This design was run with modified .lib files in place of the original ASAP7 PDK's. Gate delays, capacitances and power were changed (see the excerpt below), so these are not the results of the original ASAP7. The PDK's .lef, .gds and wire RC files are unchanged.

==> src/rtl/ifetch_prefetch_unit.sv <==
// Instruction fetch stage: owns the PC, keeps one fetch in flight and buffers words in an in-order queue.
// Optional redirect/stall performance counters are built when IFETCH_PERF_CNT_EN is defined.
module ifetch_prefetch_unit #(
   parameter int unsigned DEPTH    = 4,
   parameter logic [31:0] RESET_PC = 32'h0000_0000
) (
   input  logic        clk,
   input  logic        reset,
   output logic        imem_req,
   output logic [31:0] imem_addr,
   input  logic        imem_ready,
   input  logic        imem_rvalid,
   input  logic [31:0] imem_rdata,
   output logic [31:0] Instruction,
   output logic [31:0] ins_pc,
   output logic        ins_valid,
   input  logic        ins_ready,
   input  logic        Branch,
   input  logic        zero,
   input  logic        Jump,
   output logic [15:0] flush_cnt,
   output logic [15:0] stall_cnt
);
   localparam int unsigned AW = $clog2(DEPTH);
   localparam int unsigned PW = AW + 1;

   typedef enum logic [1:0] {IDLE = 2'd0, WAIT = 2'd1, DROP = 2'd2} state_t;

   state_t        r_state, w_state_nxt;
   logic [31:0]   r_fetch_pc, w_fetch_pc_nxt;
   logic [31:0]   r_q_ins [DEPTH];
   logic [31:0]   r_q_pc  [DEPTH];
   logic [PW-1:0] r_wr_ptr, r_rd_ptr;
   logic [PW-1:0] w_count;
   logic          w_full, w_consume, w_redirect, w_push, w_req;
   logic [31:0]   w_head_ins, w_head_pc, w_pc4, w_br_off, w_target;

   assign w_count    = r_wr_ptr - r_rd_ptr;
   assign w_full     = (w_count == PW'(DEPTH));
   assign ins_valid  = (r_wr_ptr != r_rd_ptr);
   assign w_head_ins = r_q_ins[r_rd_ptr[AW-1:0]];
   assign w_head_pc  = r_q_pc[r_rd_ptr[AW-1:0]];
   assign Instruction = ins_valid ? w_head_ins : 32'd0;
   assign ins_pc      = ins_valid ? w_head_pc  : 32'd0;

   // Redirect decode for the instruction being consumed; Jump wins over a taken branch
   assign w_consume  = ins_valid & ins_ready;
   assign w_redirect = w_consume & (Jump | (Branch & zero));
   assign w_pc4      = w_head_pc + 32'd4;
   assign w_br_off   = {{14{w_head_ins[15]}}, w_head_ins[15:0], 2'b00};
   assign w_target   = Jump ? {w_pc4[31:28], w_head_ins[25:0], 2'b00} : (w_pc4 + w_br_off);

   // Fetch FSM next-state; an in-flight fetch that gets redirected must be drained in DROP
   always_comb begin
      w_state_nxt    = r_state;
      w_fetch_pc_nxt = r_fetch_pc;
      w_req          = 1'b0;
      w_push         = 1'b0;
      case (r_state)
         IDLE: begin
            w_req = reset & ~w_full & ~w_redirect;
            if (w_req && imem_ready) begin
               w_state_nxt    = WAIT;
               w_fetch_pc_nxt = r_fetch_pc + 32'd4;
            end
         end
         WAIT: begin
            if (imem_rvalid) begin
               w_state_nxt = IDLE;
               w_push      = ~w_redirect;
            end
         end
         DROP: begin
            if (imem_rvalid) w_state_nxt = IDLE;
         end
         default: w_state_nxt = IDLE;
      endcase
      if (w_redirect) begin
         w_fetch_pc_nxt = w_target;
         w_state_nxt    = ((r_state != IDLE) && !imem_rvalid) ? DROP : IDLE;
      end
   end

   assign imem_req  = w_req;
   assign imem_addr = r_fetch_pc;

   always_ff @(posedge clk) begin
      if (!reset) begin
         r_state    <= IDLE;
         r_fetch_pc <= RESET_PC;
         r_wr_ptr   <= '0;
         r_rd_ptr   <= '0;
      end else begin
         r_state    <= w_state_nxt;
         r_fetch_pc <= w_fetch_pc_nxt;
         if (w_redirect) begin
            r_rd_ptr <= r_wr_ptr;
         end else begin
            if (w_push)    r_wr_ptr <= r_wr_ptr + PW'(1);
            if (w_consume) r_rd_ptr <= r_rd_ptr + PW'(1);
         end
      end
   end

   // Queue storage; the outstanding address is fetch_pc-4 because fetch_pc advanced on accept
   always_ff @(posedge clk) begin
      if (w_push) begin
         r_q_ins[r_wr_ptr[AW-1:0]] <= imem_rdata;
         r_q_pc[r_wr_ptr[AW-1:0]]  <= r_fetch_pc - 32'd4;
      end
   end

`ifdef IFETCH_PERF_CNT_EN
   logic [15:0] r_flush_cnt, r_stall_cnt;

   always_ff @(posedge clk) begin
      if (!reset) begin
         r_flush_cnt <= '0;
         r_stall_cnt <= '0;
      end else begin
         if (w_redirect && (r_flush_cnt != 16'hFFFF)) r_flush_cnt <= r_flush_cnt + 16'd1;
         if (!ins_valid && (r_stall_cnt != 16'hFFFF)) r_stall_cnt <= r_stall_cnt + 16'd1;
      end
   end

   assign flush_cnt = r_flush_cnt;
   assign stall_cnt = r_stall_cnt;
`else
   assign flush_cnt = 16'd0;
   assign stall_cnt = 16'd0;
`endif

endmodule

==> config.mk <==
export PLATFORM = asap7
export DESIGN_NAME = ifetch_prefetch_unit
export DESIGN_NICKNAME = d
export VERILOG_FILES = /design/src/rtl/ifetch_prefetch_unit.sv
export SDC_FILE = /design/constraint.sdc
export NUM_CORES = 1
export LEC_CHECK = 0
export BC_NLDM_LIB_FILES = /design/modified/asap7sc7p5t_AO_RVT_FF_nldm_211120.lib /design/modified/asap7sc7p5t_INVBUF_RVT_FF_nldm_220122.lib /design/modified/asap7sc7p5t_OA_RVT_FF_nldm_211120.lib /design/modified/asap7sc7p5t_SIMPLE_RVT_FF_nldm_211120.lib /design/modified/asap7sc7p5t_SEQ_RVT_FF_nldm_220123.lib
export BUFFER_PORTS_ARGS = -buffer_cell BUFx2_ASAP7_75t_R
export CAP_MARGIN = 20
export CORE_MARGIN = 1.2
export CORE_UTILIZATION = 65
export CORNER = BC
export DETAILED_ROUTE_END_ITERATION = 12
export GPL_TIMING_DRIVEN = 0
export PLACE_DENSITY_LB_ADDON = 0.1
export SYNTH_ARGS = -nofsm -noshare
export SYNTH_HDL_FRONTEND = slang
export SYNTH_SLANG_ARGS = --single-unit
==> constraint.sdc <==
# times in ps, capacitances in fF
create_clock -name clk -period 1403 [get_ports clk]
set_clock_uncertainty 5 [all_clocks]
set_input_delay 420.9 -clock clk [delete_from_list [all_inputs] [get_ports clk]]
set_output_delay 420.9 -clock clk [all_outputs]
set_load 5 [all_outputs]
==> asap7_excerpts/config.mk <==
# Some lines of asap7/config.mk
# A value set with ?= is a default, which the design's own settings replace.
export DONT_USE_CELLS          = *x1p*_ASAP7* *xp*_ASAP7*
export DONT_USE_CELLS          += SDF* ICG*
export IO_PLACER_H             ?= M4
export IO_PLACER_V             ?= M5
export MIN_ROUTING_LAYER       ?= M2
export MIN_CLK_ROUTING_LAYER   ?= M4
export MAX_ROUTING_LAYER       ?= M7
==> asap7_excerpts/tech.lef <==
# Some lines of asap7/lef/asap7_tech_1x_201209.lef
LAYER M1
  TYPE ROUTING ;
  DIRECTION VERTICAL ;
  PITCH 0.036 ;
  WIDTH 0.018 ;
END M1
LAYER M2
  TYPE ROUTING ;
  DIRECTION HORIZONTAL ;
  WIDTH 0.018 ;
  PITCH 0.045 0.036 ;
END M2
LAYER M3
  TYPE ROUTING ;
  DIRECTION VERTICAL ;
  PITCH 0.036 ;
  WIDTH 0.018 ;
END M3
LAYER M4
  TYPE ROUTING ;
  DIRECTION HORIZONTAL ;
  PITCH 0.048 ;
  WIDTH 0.024 ;
END M4
LAYER M5
  TYPE ROUTING ;
  DIRECTION VERTICAL ;
  PITCH 0.048 ;
  WIDTH 0.024 ;
END M5
LAYER M6
  TYPE ROUTING ;
  DIRECTION HORIZONTAL ;
  PITCH 0.064 ;
  WIDTH 0.032 ;
END M6
LAYER M7
  TYPE ROUTING ;
  DIRECTION VERTICAL ;
  PITCH 0.064 ;
  WIDTH 0.032 ;
  TYPE ROUTING ;
  DIRECTION VERTICAL ;
END M7
# Some lines of asap7/lef/asap7sc7p5t_28_R_1x_220121a.lef
SITE asap7sc7p5t
  CLASS CORE ;
  SIZE 0.054 BY 0.270 ;
END asap7sc7p5t
==> asap7_excerpts/setRC.tcl <==
# Some lines of asap7/setRC.tcl
# Resistance in kohm and capacitance in fF, per um of wire. Final timing uses extracted values instead.
set_layer_rc -layer M2 -resistance 4.62311E-02 -capacitance 1.84542E-01
set_layer_rc -layer M3 -resistance 3.63251E-02 -capacitance 1.53955E-01
set_layer_rc -layer M4 -resistance 2.03083E-02 -capacitance 1.89434E-01
set_layer_rc -layer M5 -resistance 1.93005E-02 -capacitance 1.71593E-01
set_layer_rc -layer M6 -resistance 1.18619E-02 -capacitance 1.76146E-01
set_layer_rc -layer M7 -resistance 1.25311E-02 -capacitance 1.47030E-01
set_wire_rc -signal -resistance 3.23151E-02 -capacitance 1.73323E-01
set_wire_rc -clock -resistance 5.13971E-02 -capacitance 1.44549E-01
==> asap7_excerpts/modified/cells.lib <==
/* modified .lib: these are not the original PDK's values */
/* An excerpt, not the whole library; the values are the modified ones that the flow read. It holds,
   for a selection of cell families, the type with the most instances after synthesis of the first
   run. Some cells of the worst setup path after synthesis of the first run are included. Delay
   tables are given for some arcs of that path, cut to the rows and columns near its slews and
   loads. Where several tables fit an arc's edges, the slowest sets its delay; tables that set no
   delay on this path are left out. Further tables are examples, with their first few index points
   only. Units and nominal conditions, the same in each file, are given once. Other cells,
   attributes and tables are omitted. */
/* /design/modified/asap7sc7p5t_AO_RVT_FF_nldm_211120.lib (modified) */
library (asap7sc7p5t_AO_RVT_FF_nldm_211120) {
  delay_model : table_lookup;
  capacitive_load_unit (1,ff);
  leakage_power_unit : "1pW";
  time_unit : "1ps";
  voltage_unit : "1V";
  nom_voltage : 0.77;
  lu_table_template (delay_template_7x7_x1) {
    variable_1 : input_net_transition;
    variable_2 : total_output_net_capacitance;
  }
  power_lut_template (power_template_7x7_x1) {
    variable_1 : input_transition_time;
    variable_2 : total_output_net_capacitance;
  }
  cell (AO21x1_ASAP7_75t_R) {
    area : 0.08748;
    leakage_power () {
      value : 57.4106;
    }
    pin (Y) {
      direction : output;
      function : "(A1 * A2) + (B)";
      max_capacitance : 46.08;
      timing () {
        related_pin : "B";
        timing_sense : positive_unate;
        timing_type : combinational;
        when : "(!A1 * A2)";
        cell_fall (delay_template_7x7_x1) {
          index_1 ("5, 10");
          index_2 ("2.88, 5.76");
          values ( \
            "16.769, 22.3035", \
            "17.6533, 23.1962" \
          );
        }
      }
      internal_power () {
        related_pin : "B";
        when : "(!A1 * !A2)";
        rise_power (power_template_7x7_x1) {
          index_1 ("5, 10");
          index_2 ("0.72, 1.44, 2.88");
          values ( \
            "0.0984048, 0.103034, 0.107049", \
            "0.0936798, 0.0974892, 0.101645" \
          );
        }
      }
    }
    pin (A1) {
      direction : input;
      capacitance : 0.688209;
      rise_capacitance : 0.688209;
      fall_capacitance : 0.678873;
    }
    pin (A2) {
      direction : input;
      capacitance : 0.703932;
      rise_capacitance : 0.703932;
      fall_capacitance : 0.703741;
    }
    pin (B) {
      direction : input;
      capacitance : 0.704254;
      rise_capacitance : 0.695768;
      fall_capacitance : 0.704254;
    }
  }
}
/* /design/modified/asap7sc7p5t_INVBUF_RVT_FF_nldm_220122.lib (modified) */
library (asap7sc7p5t_INVBUF_RVT_FF_nldm_211120) {
  lu_table_template (delay_template_7x7_x1) {
    variable_1 : input_net_transition;
    variable_2 : total_output_net_capacitance;
  }
  cell (BUFx2_ASAP7_75t_R) {
    area : 0.0729;
    leakage_power () {
      value : 53.9267;
    }
    pin (Y) {
      direction : output;
      function : "A";
      max_capacitance : 92.16;
      timing () {
        related_pin : "A";
        timing_sense : positive_unate;
        timing_type : combinational;
        cell_rise (delay_template_7x7_x1) {
          index_1 ("5, 10, 20, 40");
          index_2 ("2.88, 5.76, 11.52, 23.04");
          values ( \
            "13.6312, 17.3222, 24.3062, 38.0356", \
            "15.0137, 18.7069, 25.6897, 39.4153", \
            "17.4602, 21.1441, 28.1258, 41.8612", \
            "20.8656, 24.5616, 31.61, 45.3514" \
          );
        }
      }
    }
    pin (A) {
      direction : input;
      capacitance : 0.588583;
      rise_capacitance : 0.588583;
      fall_capacitance : 0.58824;
    }
  }
  cell (INVx1_ASAP7_75t_R) {
    area : 0.04374;
    leakage_power () {
      value : 30.6592;
    }
    pin (Y) {
      direction : output;
      function : "!A";
      max_capacitance : 46.08;
      timing () {
        related_pin : "A";
        timing_sense : negative_unate;
        timing_type : combinational;
        cell_rise (delay_template_7x7_x1) {
          index_1 ("20, 40");
          index_2 ("2.88, 5.76, 11.52");
          values ( \
            "10.1268, 14.9171, 24.3884", \
            "13.5076, 19.2834, 28.9048" \
          );
        }
      }
    }
    pin (A) {
      direction : input;
      capacitance : 0.881994;
      rise_capacitance : 0.881945;
      fall_capacitance : 0.881994;
    }
  }
}
/* /design/modified/asap7sc7p5t_OA_RVT_FF_nldm_211120.lib (modified) */
library (asap7sc7p5t_OA_RVT_FF_nldm_211120) {
  lu_table_template (delay_template_7x7_x1) {
    variable_1 : input_net_transition;
    variable_2 : total_output_net_capacitance;
  }
  cell (OA21x2_ASAP7_75t_R) {
    area : 0.10206;
    leakage_power () {
      value : 58.0126;
    }
    pin (Y) {
      direction : output;
      function : "(A1 * B) + (A2 * B)";
      max_capacitance : 92.16;
      timing () {
        related_pin : "A1";
        timing_sense : positive_unate;
        timing_type : combinational;
        cell_rise (delay_template_7x7_x1) {
          index_1 ("5, 10, 20");
          index_2 ("1.44, 2.88");
          values ( \
            "12.6241, 14.6666", \
            "13.8037, 15.8467", \
            "16.0653, 18.0873" \
          );
        }
      }
    }
    pin (A1) {
      direction : input;
      capacitance : 0.834782;
      rise_capacitance : 0.823662;
      fall_capacitance : 0.834782;
    }
    pin (A2) {
      direction : input;
      capacitance : 0.875462;
      rise_capacitance : 0.875462;
      fall_capacitance : 0.875368;
    }
    pin (B) {
      direction : input;
      capacitance : 0.859033;
      rise_capacitance : 0.859033;
      fall_capacitance : 0.84949;
    }
  }
}
/* /design/modified/asap7sc7p5t_SIMPLE_RVT_FF_nldm_211120.lib (modified) */
library (asap7sc7p5t_SIMPLE_RVT_FF_nldm_250407) {
  lu_table_template (delay_template_7x7) {
    variable_1 : input_net_transition;
    variable_2 : total_output_net_capacitance;
  }
  power_lut_template (power_template_7x7) {
    variable_1 : input_transition_time;
    variable_2 : total_output_net_capacitance;
  }
  cell (AND2x2_ASAP7_75t_R) {
    area : 0.08748;
    cell_leakage_power : 47.5225;
    leakage_power () {
      value : 47.5225;
    }
    pin (Y) {
      direction : output;
      function : "(A * B)";
      max_capacitance : 92.16;
      internal_power () {
        related_pin : "B";
        rise_power (power_template_7x7) {
          index_1 ("5, 10");
          index_2 ("1.44, 2.88");
          values ( \
            "0.583249, 0.602726", \
            "0.574429, 0.591454" \
          );
        }
      }
    }
    pin (A) {
      direction : input;
      capacitance : 0.542906;
      rise_capacitance : 0.542906;
      fall_capacitance : 0.532067;
    }
    pin (B) {
      direction : input;
      capacitance : 0.553931;
      rise_capacitance : 0.553093;
      fall_capacitance : 0.553931;
    }
  }
  cell (AND4x1_ASAP7_75t_R) {
    area : 0.10206;
    pin (Y) {
      direction : output;
      function : "(A * B * C * D)";
      max_capacitance : 46.08;
      timing () {
        related_pin : "C";
        timing_sense : positive_unate;
        timing_type : combinational;
        cell_rise (delay_template_7x7) {
          index_1 ("20, 40");
          index_2 ("1.44, 2.88, 5.76");
          values ( \
            "27.6121, 32.6835, 41.5098", \
            "30.0176, 35.2024, 44.1504" \
          );
        }
      }
    }
    pin (A) {
      direction : input;
      capacitance : 0.631286;
      rise_capacitance : 0.630132;
      fall_capacitance : 0.631286;
    }
    pin (B) {
      direction : input;
      capacitance : 0.589305;
      rise_capacitance : 0.589305;
      fall_capacitance : 0.579183;
    }
    pin (C) {
      direction : input;
      capacitance : 0.587627;
      rise_capacitance : 0.587627;
      fall_capacitance : 0.576607;
    }
    pin (D) {
      direction : input;
      capacitance : 0.604854;
      rise_capacitance : 0.604854;
      fall_capacitance : 0.593134;
    }
  }
  cell (MAJx2_ASAP7_75t_R) {
    area : 0.13122;
    cell_leakage_power : 66.1915;
    leakage_power () {
      value : 66.1915;
    }
    pin (Y) {
      direction : output;
      function : "(A * B) + (A * C) + (B * C)";
      max_capacitance : 92.16;
      timing () {
        related_pin : "A";
        timing_sense : positive_unate;
        timing_type : combinational;
        cell_rise (delay_template_7x7) {
          index_1 ("5, 10, 20");
          index_2 ("1.44, 2.88");
          values ( \
            "18.0855, 20.8835", \
            "19.6573, 22.451", \
            "22.7666, 25.552" \
          );
        }
      }
    }
    pin (A) {
      direction : input;
      capacitance : 0.89112;
      rise_capacitance : 0.89112;
      fall_capacitance : 0.890707;
    }
    pin (B) {
      direction : input;
      capacitance : 1.68844;
      rise_capacitance : 1.67353;
      fall_capacitance : 1.68844;
    }
    pin (C) {
      direction : input;
      capacitance : 1.45403;
      rise_capacitance : 1.45059;
      fall_capacitance : 1.45403;
    }
  }
  cell (NAND2x1_ASAP7_75t_R) {
    area : 0.08748;
    cell_leakage_power : 48.195;
    leakage_power () {
      value : 48.195;
    }
    pin (Y) {
      direction : output;
      function : "(!A) + (!B)";
      max_capacitance : 46.08;
      timing () {
        related_pin : "A";
        timing_sense : negative_unate;
        timing_type : combinational;
        cell_rise (delay_template_7x7) {
          index_1 ("5, 10, 20");
          index_2 ("0.72, 1.44");
          values ( \
            "5.50601, 6.92761", \
            "6.66973, 8.09982", \
            "8.72895, 10.4305" \
          );
        }
      }
    }
    pin (A) {
      direction : input;
      capacitance : 1.30557;
      rise_capacitance : 1.30557;
      fall_capacitance : 1.26483;
    }
    pin (B) {
      direction : input;
      capacitance : 1.30747;
      rise_capacitance : 1.30552;
      fall_capacitance : 1.30747;
    }
  }
  cell (NOR2x1_ASAP7_75t_R) {
    area : 0.08748;
    cell_leakage_power : 35.7809;
    leakage_power () {
      value : 35.7809;
    }
    pin (Y) {
      direction : output;
      function : "(!A * !B)";
      max_capacitance : 46.08;
      timing () {
        related_pin : "A";
        timing_sense : negative_unate;
        timing_type : combinational;
        cell_rise (delay_template_7x7) {
          index_1 ("5, 10");
          index_2 ("0.72, 1.44, 2.88");
          values ( \
            "7.00172, 8.95111, 12.7639", \
            "8.25938, 10.271, 14.1028" \
          );
        }
      }
    }
    pin (A) {
      direction : input;
      capacitance : 1.38359;
      rise_capacitance : 1.33699;
      fall_capacitance : 1.38359;
    }
    pin (B) {
      direction : input;
      capacitance : 1.40232;
      rise_capacitance : 1.40232;
      fall_capacitance : 1.39983;
    }
  }
  cell (OR2x2_ASAP7_75t_R) {
    area : 0.08748;
    pin (Y) {
      direction : output;
      function : "(A) + (B)";
      max_capacitance : 92.16;
      timing () {
        related_pin : "B";
        timing_sense : positive_unate;
        timing_type : combinational;
        cell_rise (delay_template_7x7) {
          index_1 ("5, 10, 20");
          index_2 ("1.44, 2.88");
          values ( \
            "12.9823, 15.2384", \
            "14.4413, 16.6931", \
            "17.1065, 19.3557" \
          );
        }
      }
    }
    pin (A) {
      direction : input;
      capacitance : 0.505225;
      rise_capacitance : 0.49413;
      fall_capacitance : 0.505225;
    }
    pin (B) {
      direction : input;
      capacitance : 0.503397;
      rise_capacitance : 0.503397;
      fall_capacitance : 0.502894;
    }
  }
  cell (OR3x1_ASAP7_75t_R) {
    area : 0.08748;
    cell_leakage_power : 34.2191;
    leakage_power () {
      value : 34.2191;
    }
    pin (Y) {
      direction : output;
      function : "(A) + (B) + (C)";
      max_capacitance : 46.08;
    }
    pin (A) {
      direction : input;
      capacitance : 0.575252;
      rise_capacitance : 0.575252;
      fall_capacitance : 0.574171;
    }
    pin (B) {
      direction : input;
      capacitance : 0.539605;
      rise_capacitance : 0.529285;
      fall_capacitance : 0.539605;
    }
    pin (C) {
      direction : input;
      capacitance : 0.568716;
      rise_capacitance : 0.557183;
      fall_capacitance : 0.568716;
    }
  }
  cell (TIELOx1_ASAP7_75t_R) {
    area : 0.04374;
    cell_leakage_power : 1.10459;
    leakage_power () {
      value : 1.10459;
    }
    pin (L) {
      direction : output;
      function : "0";
    }
  }
  cell (XNOR2x2_ASAP7_75t_R) {
    area : 0.16038;
    cell_leakage_power : 89.5317;
    leakage_power () {
      value : 89.5317;
    }
    pin (Y) {
      direction : output;
      function : "(A * B) + (!A * !B)";
      max_capacitance : 92.16;
      timing () {
        related_pin : "A";
        timing_sense : non_unate;
        timing_type : combinational;
        cell_rise (delay_template_7x7) {
          index_1 ("5, 10, 20");
          index_2 ("1.44, 2.88");
          values ( \
            "16.1735, 17.9421", \
            "17.0747, 18.8475", \
            "18.6521, 20.4226" \
          );
        }
      }
    }
    pin (A) {
      direction : input;
      capacitance : 1.16882;
      rise_capacitance : 1.1619;
      fall_capacitance : 1.16882;
    }
    pin (B) {
      direction : input;
      capacitance : 1.09549;
      rise_capacitance : 1.09549;
      fall_capacitance : 0.991674;
    }
  }
}
/* /design/modified/asap7sc7p5t_SEQ_RVT_FF_nldm_220123.lib (modified) */
library (asap7sc7p5t_SEQ_RVT_FF_nldm_220123) {
  lu_table_template (delay_template_7x7) {
    variable_1 : input_net_transition;
    variable_2 : total_output_net_capacitance;
  }
  power_lut_template (passive_power_template_7x1) {
    variable_1 : input_transition_time;
  }
  cell (DFFHQNx1_ASAP7_75t_R) {
    area : 0.2916;
    leakage_power () {
      value : 153.712;
    }
    pin (QN) {
      direction : output;
      function : "IQN";
      max_capacitance : 46.08;
      timing () {
        related_pin : "CLK";
        timing_sense : non_unate;
        timing_type : rising_edge;
        cell_rise (delay_template_7x7) {
          index_1 ("5, 10");
          index_2 ("0.72, 1.44");
          values ( \
            "25.9913, 28.5564", \
            "27.2024, 29.7369" \
          );
        }
      }
    }
    pin (CLK) {
      direction : input;
      capacitance : 0.589871;
      rise_capacitance : 0.584717;
      fall_capacitance : 0.589871;
      internal_power () {
        when : "(!D * !QN)";
        fall_power (passive_power_template_7x1) {
          index_1 ("5, 10");
          values ( \
            "0.540154, 0.535794" \
          );
        }
      }
    }
    pin (D) {
      direction : input;
      capacitance : 0.702125;
      rise_capacitance : 0.702125;
      fall_capacitance : 0.699759;
    }
    ff (IQN,IQNN) {
      clocked_on : "CLK";
      next_state : "!D";
    }
  }
}
The following results are with the modified .lib, not the original.
Word level (Yosys, flattened, before mapping)

Memory sizes are Yosys's and may differ from the RTL's. A register that Yosys moved wholly into a read port is not among the register bits.
Index checks and enable logic that the tools add are counted.

Register bits after elaboration: 40
Bits in latches: 0
Bits in writable memories: 256
ROM bits: 0
Input bits: 40
Output and inout bits: 130
Logic and storage cells: 61
Memories: 2

Memory list:

| name    | depth | width | rd ports | clocked after memory_dff | wr ports | RTL line | RTL |
|---|---|---|---|---|---|---|---|
| r_q_ins | 4     | 32    | 1        | 1                        | 1        | 31       | `logic [31:0] r_q_ins [DEPTH];` |
| r_q_pc  | 4     | 32    | 1        | 1                        | 1        | 32       | `logic [31:0] r_q_pc [DEPTH];` |

$add $sub $neg: 7
Multipliers: 0
Divide/modulo/power cells: 0
Magnitude comparators: 0
Equal/unequal tests: 6
Shifts and indexed selects: 0
Muxes and demuxes: 22
Bitwise operators: 8
Reductions and logical operators: 12

Operators by type and width:

| operator              | count |
|---|---|
| $mux 32               | 6 |
| $add 32x3->32 const B | 2 |
| $add 32x32->32        | 1 |
| $sub 32x3->32 const B | 1 |
| $mux 2                | 8 |
| $reduce_bool 2->1     | 4 |
| $add 3x1->3 const B   | 2 |
| $mux 3                | 2 |
| $reduce_and 2->1      | 3 |
| $and 1x1->1           | 5 |
| $mux 1                | 5 |
| $pmux 2 s2            | 1 |
| $eq 3x3->1 const B    | 1 |
| $ne 3x1->1 const B    | 1 |
| $ne 3x3->1            | 1 |
| $ne 3x3->1 const B    | 1 |
| $sub 3x3->3           | 1 |
| $eq 2x1->1 const B    | 1 |
| $eq 2x2->1 const B    | 1 |
| $logic_and 1x1->1     | 2 |
| $logic_not 2->1       | 1 |
| $not 1->1             | 2 |
| $reduce_or 2->1       | 1 |
| $logic_not 1->1       | 1 |
| $or 1x1->1            | 1 |

Logic depth before layout (Yosys ltp)

Gate-level depths: netlist of the first run.

Depth in word-level cells: 9
Gate-level depth with buffers: 19
Gate-level depth less buffers: 14

Worst setup path after synthesis of the first run

OpenSTA, ideal clock, no wires.

Kind: in2out
Start point: input Jump
End point: output imem_req
Arrival time: 579.9 ps
Required time: 977.1 ps
Setup slack: 397.2 ps
Cell stages on the path: 7
Cell sequence: AO21x1 INVx1 OR2x2 BUFx2 BUFx2 BUFx2 AND4x1

Longest elaborated chain between the ends: 5

Ends and longest elaborated chain:

| item        | RTL line | RTL |
|---|---|---|
| from (decl) | 20       | `input logic Jump,` |
| $or 1x1->1  | 48       | `assign w_redirect = w_consume & (Jump \| (Branch & zero));` |
| $and 1x1->1 | 48       |  |
| $not 1->1   | 61       | `w_req = reset & ~w_full & ~w_redirect;` |
| $and 1x1->1 | 61       |  |
| $mux 1      | 59       | `case (r_state)` |
| to (decl)   | 9        | `output logic imem_req,` |

No other way between the ends.

Worst setup path in the final report of the first run

Ends and elaborated chain as after synthesis.

Cells and area after synthesis of the first run, for the excerpt's cell types

Instances and area:

| cell type                     | count | total area (um^2) |
|---|---|---|
| AO21x1                        | 320   | 27.994 |
| DFFHQNx1                      | 298   | 86.897 |
| AND2x2                        | 250   | 21.870 |
| NAND2x1                       | 184   | 16.096 |
| NOR2x1                        | 176   | 15.396 |
| BUFx2                         | 175   | 12.758 |
| INVx1                         | 143   | 6.255 |
| OA21x2                        | 102   | 10.410 |
| XNOR2x2                       | 96    | 15.396 |
| OR3x1                         | 51    | 4.461 |
| OR2x2                         | 32    | 2.799 |
| AND4x1                        | 30    | 3.062 |
| MAJx2                         | 8     | 1.050 |
| TIELOx1                       | 1     | 0.044 |
| types not in the excerpt (33) | 462   | 63.146 |
| all cells                     | 2328  | 287.634 |

Cell delays on the worst setup path before layout of the first run

OpenSTA, ideal clock, no wires.

Kind: in2out
Input arrival: 420.9 ps

Arcs:

| cell type | arc  | transitions | input slew (ps) | fanout | load capacitance (fF) | cell delay (ps) | output arrival (ps) |
|---|---|---|---|---|---|---|---|
| AO21x1    | B->Y | fall->fall  | 0.0             | 7      | 5.33                  | 20.6            | 441.5 |
| INVx1     | A->Y | fall->rise  | 23.0            | 4      | 3.52                  | 11.7            | 453.2 |
| OR2x2     | B->Y | rise->rise  | 16.1            | 5      | 2.79                  | 18.2            | 471.4 |
| BUFx2     | A->Y | rise->rise  | 11.7            | 10     | 6.48                  | 20.0            | 491.4 |
| BUFx2     | A->Y | rise->rise  | 19.9            | 10     | 7.07                  | 22.7            | 514.1 |
| BUFx2     | A->Y | rise->rise  | 21.6            | 10     | 9.28                  | 25.7            | 539.8 |
| AND4x1    | C->Y | rise->rise  | 27.4            | 1      | 5.00                  | 40.1            | 579.9 |

Arrival time: 579.9 ps
Required time: 977.1 ps
Setup slack: 397.2 ps

The following results are with the modified .lib, not the original.
==> results of run 1 <==
==> report_power, final <==
group,switching (uW),total (uW),internal [uW]
clock,131,346,214
combinational,492,896,404
sequential,42.7,347,305
==> cell type report <==
type,instances,area (sq um)
Clock buffer,60,9.156
Buffer,201,15.21
Clock inverter,4,0.2624
Fill cell,2352,122.8
Tie cell,32,1.400
Multi-Input combinational cell,1684,179.2
Sequential cell,298,86.90
Timing Repair Buffer,136,9.914
Inverter,144,6.313
Tap cell,154,4.491
==> routing by layer <==
layer	track usage	up-vias	wire [microns]
M2	0.3750	12370	2594
M5	0.03959	4	278
M3	0.3544	1988	3977
M4	0.05097	277	1222
M6	0	0	5
M7	0	-	0
M1	-	8348	-
==> logic make-up (layout without fill, tap and decap cells) <==
group,after synthesis,count (layout),synth area share
AO/OA/AOI/OAI,710,710,0.2891
XOR/XNOR,105,105,0.05855
adder cells (fa/ha/maj),9,9,0.004359
buffers and inverters,345,545,0.07482
flip-flops,298,298,0.3021
other,1,32,0.0001521
AND/OR/NAND/NOR,860,860,0.2709
==> worst max path at each step <==
| stage | cells past startpoint | to | slack, ps |
|---|---|---|---|
| after floorplan | 7 | imem_req | 397 |
| after global placement | 9 | imem_req | 354 |
| after detailed placement | 9 | imem_req | 353 |
| after CTS | 9 | imem_req | 352 |
| after global routing | 9 | imem_req | 344 |
| final | 9 | imem_req | 348 |
==> worst max-delay path: stages <==
cell,delay [ps]
BUFx2_ASAP7_75t_R,13
AO21x1_ASAP7_75t_R,25
INVx1_ASAP7_75t_R,14
OR2x2_ASAP7_75t_R,22
BUFx2_ASAP7_75t_R,23
BUFx2_ASAP7_75t_R,28
BUFx2_ASAP7_75t_R,31
AND4x1_ASAP7_75t_R,28
BUFx2_ASAP7_75t_R,18
==> layout by cell type, fill, tap and decap left out, types with 14 or more instances in the layout <==
cell type             instances
AND2x2_ASAP7_75t_R          250
AND3x1_ASAP7_75t_R           78
AND4x1_ASAP7_75t_R           30
AO211x2_ASAP7_75t_R          50
AO21x1_ASAP7_75t_R          320
AO22x1_ASAP7_75t_R           16
AOI211x1_ASAP7_75t_R         33
AOI21x1_ASAP7_75t_R          19
AOI22x1_ASAP7_75t_R          16
BUFx2_ASAP7_75t_R           320
BUFx3_ASAP7_75t_R            21
BUFx4f_ASAP7_75t_R           14
BUFx8_ASAP7_75t_R            34
DFFHQNx1_ASAP7_75t_R        298
INVx1_ASAP7_75t_R           143
NAND2x1_ASAP7_75t_R         184
NOR2x1_ASAP7_75t_R          176
OA211x2_ASAP7_75t_R          84
OA21x2_ASAP7_75t_R          102
OAI21x1_ASAP7_75t_R          19
OR2x2_ASAP7_75t_R            32
OR3x1_ASAP7_75t_R            51
OR4x1_ASAP7_75t_R            23
TIELOx1_ASAP7_75t_R          32
XNOR2x2_ASAP7_75t_R          96
==> flip-flops by register name (all words and copies together) (netlist names), named ones only <==
register	cells
r_q_ins	128
r_q_pc	128
imem_addr	32
r_rd_ptr	3
r_wr_ptr	3
r_state	2
==> per-stage QoR <==
step	cells	util	instance area [sq um]	power [uW]	worst slack, ps
final	2713	0.7181	312.8	1589	347.8
after global placement	2649	0.6965	303.4	1227	353.8
after global routing	2713	0.7181	312.8	1620	343.7
after detailed placement	2649	0.6965	303.4	1233	352.6
after CTS	2713	0.7181	312.8	1573	352.0
after floorplan	2359	-	289.0	1111	397.2
==> summary.txt, run 1 <==
f_max: 0.9477 GHz
post-synthesis instance area: 287.6 sq um
via count of the first global-routing pass: 20250
accumulated negative setup slack: 0 ps
HP Start: r_q_ins[0][16]
unrepaired setup endpoints after global routing: false
setup slack of the worst register-to-register path: 938 ps
count of boundary I/O pins: 170
top-area cell type share of the netlist area: 0.3021
PortBufs: 136
biggest area consumer among synthesized cells: DFFHQNx1_ASAP7_75t_R
leakage dissipation: 0.1499 uW
PD cells: 5079 nW/um^2
wire length of the first global-routing pass: 11740 microns
Clock Tree Buf Depth: 3
die span in x: 23.44 microns
count of distinct cell types in the synthesized netlist: 47
residual overflow from global routing: 0
TritonCTS clock tree: done
Mapped Cells: 2328
Hold Path Cell Cnt: 2
GP Congestion: 0.6548
register bit total from synthesis: 298
main area contributors after synthesis: DFFHQNx1_ASAP7_75t_R, AO21x1_ASAP7_75t_R, AND2x2_ASAP7_75t_R
mean routed wirelength per cell: 2.978 microns
min-delay worst type: reg -> reg
number of placement rows: 77
setup violation total in the final timing report: 0
Mean Syn Cell Area: 0.1236 sq um
final critical delay including setup and external delays: 1055 ps
initial core utilization: 0.6603
maximum number of pins on one net before global-route repair: 12
clock transition at the registers of the reported paths: 11 ps
tightest hold margin: 29.31 ps
highest fanout seen on the critical path: 10
final slew viol count: 0
setup fix buffers added after clock tree synthesis: 0
number of antenna-violating nets in the routed design: 0
vias: 22990
Detailed Place HPWL: 6231 microns
Post-CTS Resized: 0
commonest register cell after synthesis: DFFHQNx1_ASAP7_75t_R
endpoint with the worst hold slack: r_q_ins[0][16]
post-synthesis sequential area ratio: 0.3021
number of design rule violations left after detail routing: 0
TritonCTS buffer count: 38
H-tree depth: 2
fraction of final layout cells sized beyond drive strength 1: 0.4170
per-cell via count in the routed design: 8.474
leading post-synthesis cells by instance count: AO21x1_ASAP7_75t_R, DFFHQNx1_ASAP7_75t_R, AND2x2_ASAP7_75t_R
final wirelength: 8078 microns
Worst Tran Pin Value: 70.39 ps
most repeated cell in the gate-level netlist after synthesis: AO21x1_ASAP7_75t_R
tightest slew margin relative to the limit: 0.7800
area added between synthesis and finish: 8.754%
share of the cycle needed by the critical path after routing: 0.7521
Std-Cell Core Area: 435.6 sq um
clock network latency to the later pin of the worst-skew pair: 69 ps
Worst Setup Path Type: in -> out
crit path launch: Jump
data required time at the worst endpoint: 977 ps
Die Span Y: 23.44 microns
Max Cap Viol: 0
run status: complete, no violations
number of diodes: 0
clk sinks: 298
nature of the critical path endpoint: primary output
Hold Buf Count CTS: 0
number of warnings issued by yosys: 1
hold violation count in the final report: 0
initial detailed-routing violation count: 567
cell depth of the worst flop-to-flop path: 18
arrival time of data at the critical path endpoint: 629 ps
startpoint types: primary input
nets@finish: 2576
worst reg2reg endpoint: imem_addr[23]
fraction of registers with async set/reset: 0
clock tree root driver cell: BUFx4_ASAP7_75t_R
Global Route Usage Sum: 0.1691
detailed-routing iteration count for the pre-antenna-repair pass: 5
Max rail drop VDD: 2.043 mV
die footprint: 549.2 sq um
No activity file was read; power rests on OpenSTA's default activity.
==> run 2: changes to the inputs <==
Settings changed: ABC_AREA set to 1, CORE_UTILIZATION 65 to 61.
Clock period 1403 ps to 987 ps, I/O delays scaled along.
The following results are with the modified .lib, not the original.
==> run 2 against run 1 <==
- flip-flop and latch count unchanged
- cell area is 0.91% lower
- utilization shrank 4.5 points
- non-clock buffer count fell by 23
- critical path type unchanged
- worst hold slack improved by 0.57 ps
- final cell count is 4.8% higher
- routed wire length decreased by 9.8%
- largest cell class unchanged
- synthesized area fell by 0.38%
==> summary.txt, run 2 <==
vias: 21390
biggest area consumer among synthesized cells: DFFHQNx1_ASAP7_75t_R
crit-path cells: BUFx2 > AO21x1 > NAND2x1 > INVx1 > NOR2x1 > NAND2x1 > INVx1 > BUFx2
Mapped Cells: 2485
wire length of the first global-routing pass: 10790 microns
die footprint: 579.6 sq um
commonest register cell after synthesis: DFFHQNx1_ASAP7_75t_R
M2 routed wirelength after detailed routing: 2627 microns
accumulated negative setup slack: 0 ps
nature of the critical path endpoint: primary output
highest-delay cell along the critical path: INVx1_ASAP7_75t_R
Mean Syn Cell Area: 0.1153 sq um
Detailed Place HPWL: 5712 microns
Worst Setup Path Type: in -> out
number of placement rows: 79
number of diodes: 0
Post-CTS Resized: 0
TritonCTS clock tree: done
fraction of the core area covered by cells at the end of the flow: 0.6728
Hold Buf Count CTS: 0
most common cell after layout, fill and taps aside: AO21x1_ASAP7_75t_R
setup fix buffers added after clock tree synthesis: 0
area added between synthesis and finish: 8.172%
nets@finish: 2713
run status: complete, no violations
number of warnings issued by yosys: 1
count of distinct cell types in the synthesized netlist: 42
H-tree depth: 1
mean routed wirelength per cell: 2.564 microns
Std-Cell Core Area: 460.7 sq um
setup violation total in the final timing report: 0
share of the cycle needed by the critical path after routing: 0.7600
clock transition at the registers of the reported paths: 12 ps
fraction of final layout cells sized beyond drive strength 1: 0.2291
startpoint types: primary input
unrepaired setup endpoints after global routing: false
routed wl M4: 898 microns
TritonCTS buffer count: 18
fraction of registers with async set/reset: 0
hold violation count in the final report: 0
final slew viol count: 0
Global Route Usage Sum: 0.1466
via count of the first global-routing pass: 19220
number of antenna-violating nets in the routed design: 0
main area contributors after synthesis: DFFHQNx1_ASAP7_75t_R, AO21x1_ASAP7_75t_R, NAND2x1_ASAP7_75t_R
Die Span Y: 24.07 microns
post-synthesis sequential area ratio: 0.3032
arrival time of data at the critical path endpoint: 449 ps
GP Congestion: 0.6534
initial detailed-routing violation count: 355
Max Cap Viol: 0
clock network latency to the later pin of the worst-skew pair: 64 ps
sum of M3 wire segment lengths after detailed routing: 3559 microns
clock tree root driver cell: BUFx8_ASAP7_75t_R
Worst path max stage delay: 29 ps
residual overflow from global routing: 0
top-area cell type share of the netlist area: 0.3032
DP Worst Slack: 243.3 ps
per-cell via count in the routed design: 7.525
commonest cells after routing, fill and taps aside: AO21x1_ASAP7_75t_R, NAND2x1_ASAP7_75t_R, DFFHQNx1_ASAP7_75t_R
PnR worst setup slack: 236.9 ps
highest fanout seen on the critical path: 9
final wirelength: 7286 microns
final critical delay including setup and external delays: 750.1 ps
Worst Tran Pin Value: 62.98 ps
tightest slew margin relative to the limit: 0.8032
register bit total from synthesis: 298
count of boundary I/O pins: 170
leading post-synthesis cells by instance count: AO21x1_ASAP7_75t_R, NAND2x1_ASAP7_75t_R, DFFHQNx1_ASAP7_75t_R
f_max: 1.333 GHz
detailed-routing iteration count for the pre-antenna-repair pass: 4
data required time at the worst endpoint: 686 ps
post-placement cell count: 2810
maximum number of pins on one net before global-route repair: 25
die span in x: 24.07 microns
initial core utilization: 0.6220
Clock Tree Buf Depth: 3
clk sinks: 298
Finished Layout Cells: 2842
min-delay worst type: reg -> reg
number of design rule violations left after detail routing: 0
most repeated cell in the gate-level netlist after synthesis: AO21x1_ASAP7_75t_R
post-synthesis instance area: 286.6 sq um
PortBufs: 136
==> run 2: area by class of cell <==
class                           count  area, sq um
Tap cell                          158        4.607
Buffer                            178        15.45
Fill cell                        2587        150.8
Timing Repair Buffer              136        9.914
Sequential cell                   298        86.90
Tie cell                           32        1.400
Inverter                          311        13.91
Clock buffer                       23        6.036
Clock inverter                      9        1.502
Multi-Input combinational cell   1697        170.3
==> run 2: cells by family (layout without fill, tap and decap cells) <==
| family | Yosys count | count (layout) | synth area share |
|---|---|---|---|
| compound gates | 721 | 721 | 0.2512 |
| xor+xnor | 88 | 88 | 0.04951 |
| fa+ha+maj | 2 | 2 | 0.001170 |
| buf+inv | 489 | 657 | 0.1025 |
| flops | 298 | 298 | 0.3032 |
| other cells | 1 | 32 | 0.0001526 |
| simple gates | 886 | 886 | 0.2922 |
==> run 2: through the flow <==
step / area, sq um / hold slack [ps]
floorplan: 287.9 / 28.52
global placement: 302.4 / 29.26
detailed placement: 302.4 / 29.17
CTS: 310.0 / 29.64
global route: 310.0 / 31.22
finish: 310.0 / 29.88
==> run 2: final timing paths <==
path            startpoint       endpoint  slack [ps]  depth (start not counted)
min          r_q_pc[0][26]  r_q_pc[0][26]          30                          2
max reg2reg       register  imem_addr[24]         626                         22
min reg2reg  r_q_pc[0][26]  r_q_pc[0][26]          30                          2
max                   Jump       imem_req         237                          8
==> run 2: routing by layer <==
layer / part of all wire / global-route usage / vias up
M7: 0 / 0 / -
M3: 0.49 / 0.3059 / 1444
M5: 0.027 / 0.02682 / 2
M2: 0.36 / 0.3412 / 11590
M1: - / - / 8177
M4: 0.12 / 0.03667 / 169
M6: 0 / 0 / 0
==> run 2: critical path, delay by kind of cell <==
family | cells | cell delay [ps]
and+or+nand+nor | 3 | 59
buffers and inverters | 4 | 63
AOI/OAI and AO/OA | 1 | 25
Power of run 2 is left out: the tool's default activity adds up to more than one toggle a clock period on the data nets, which glitch-free logic cannot reach.
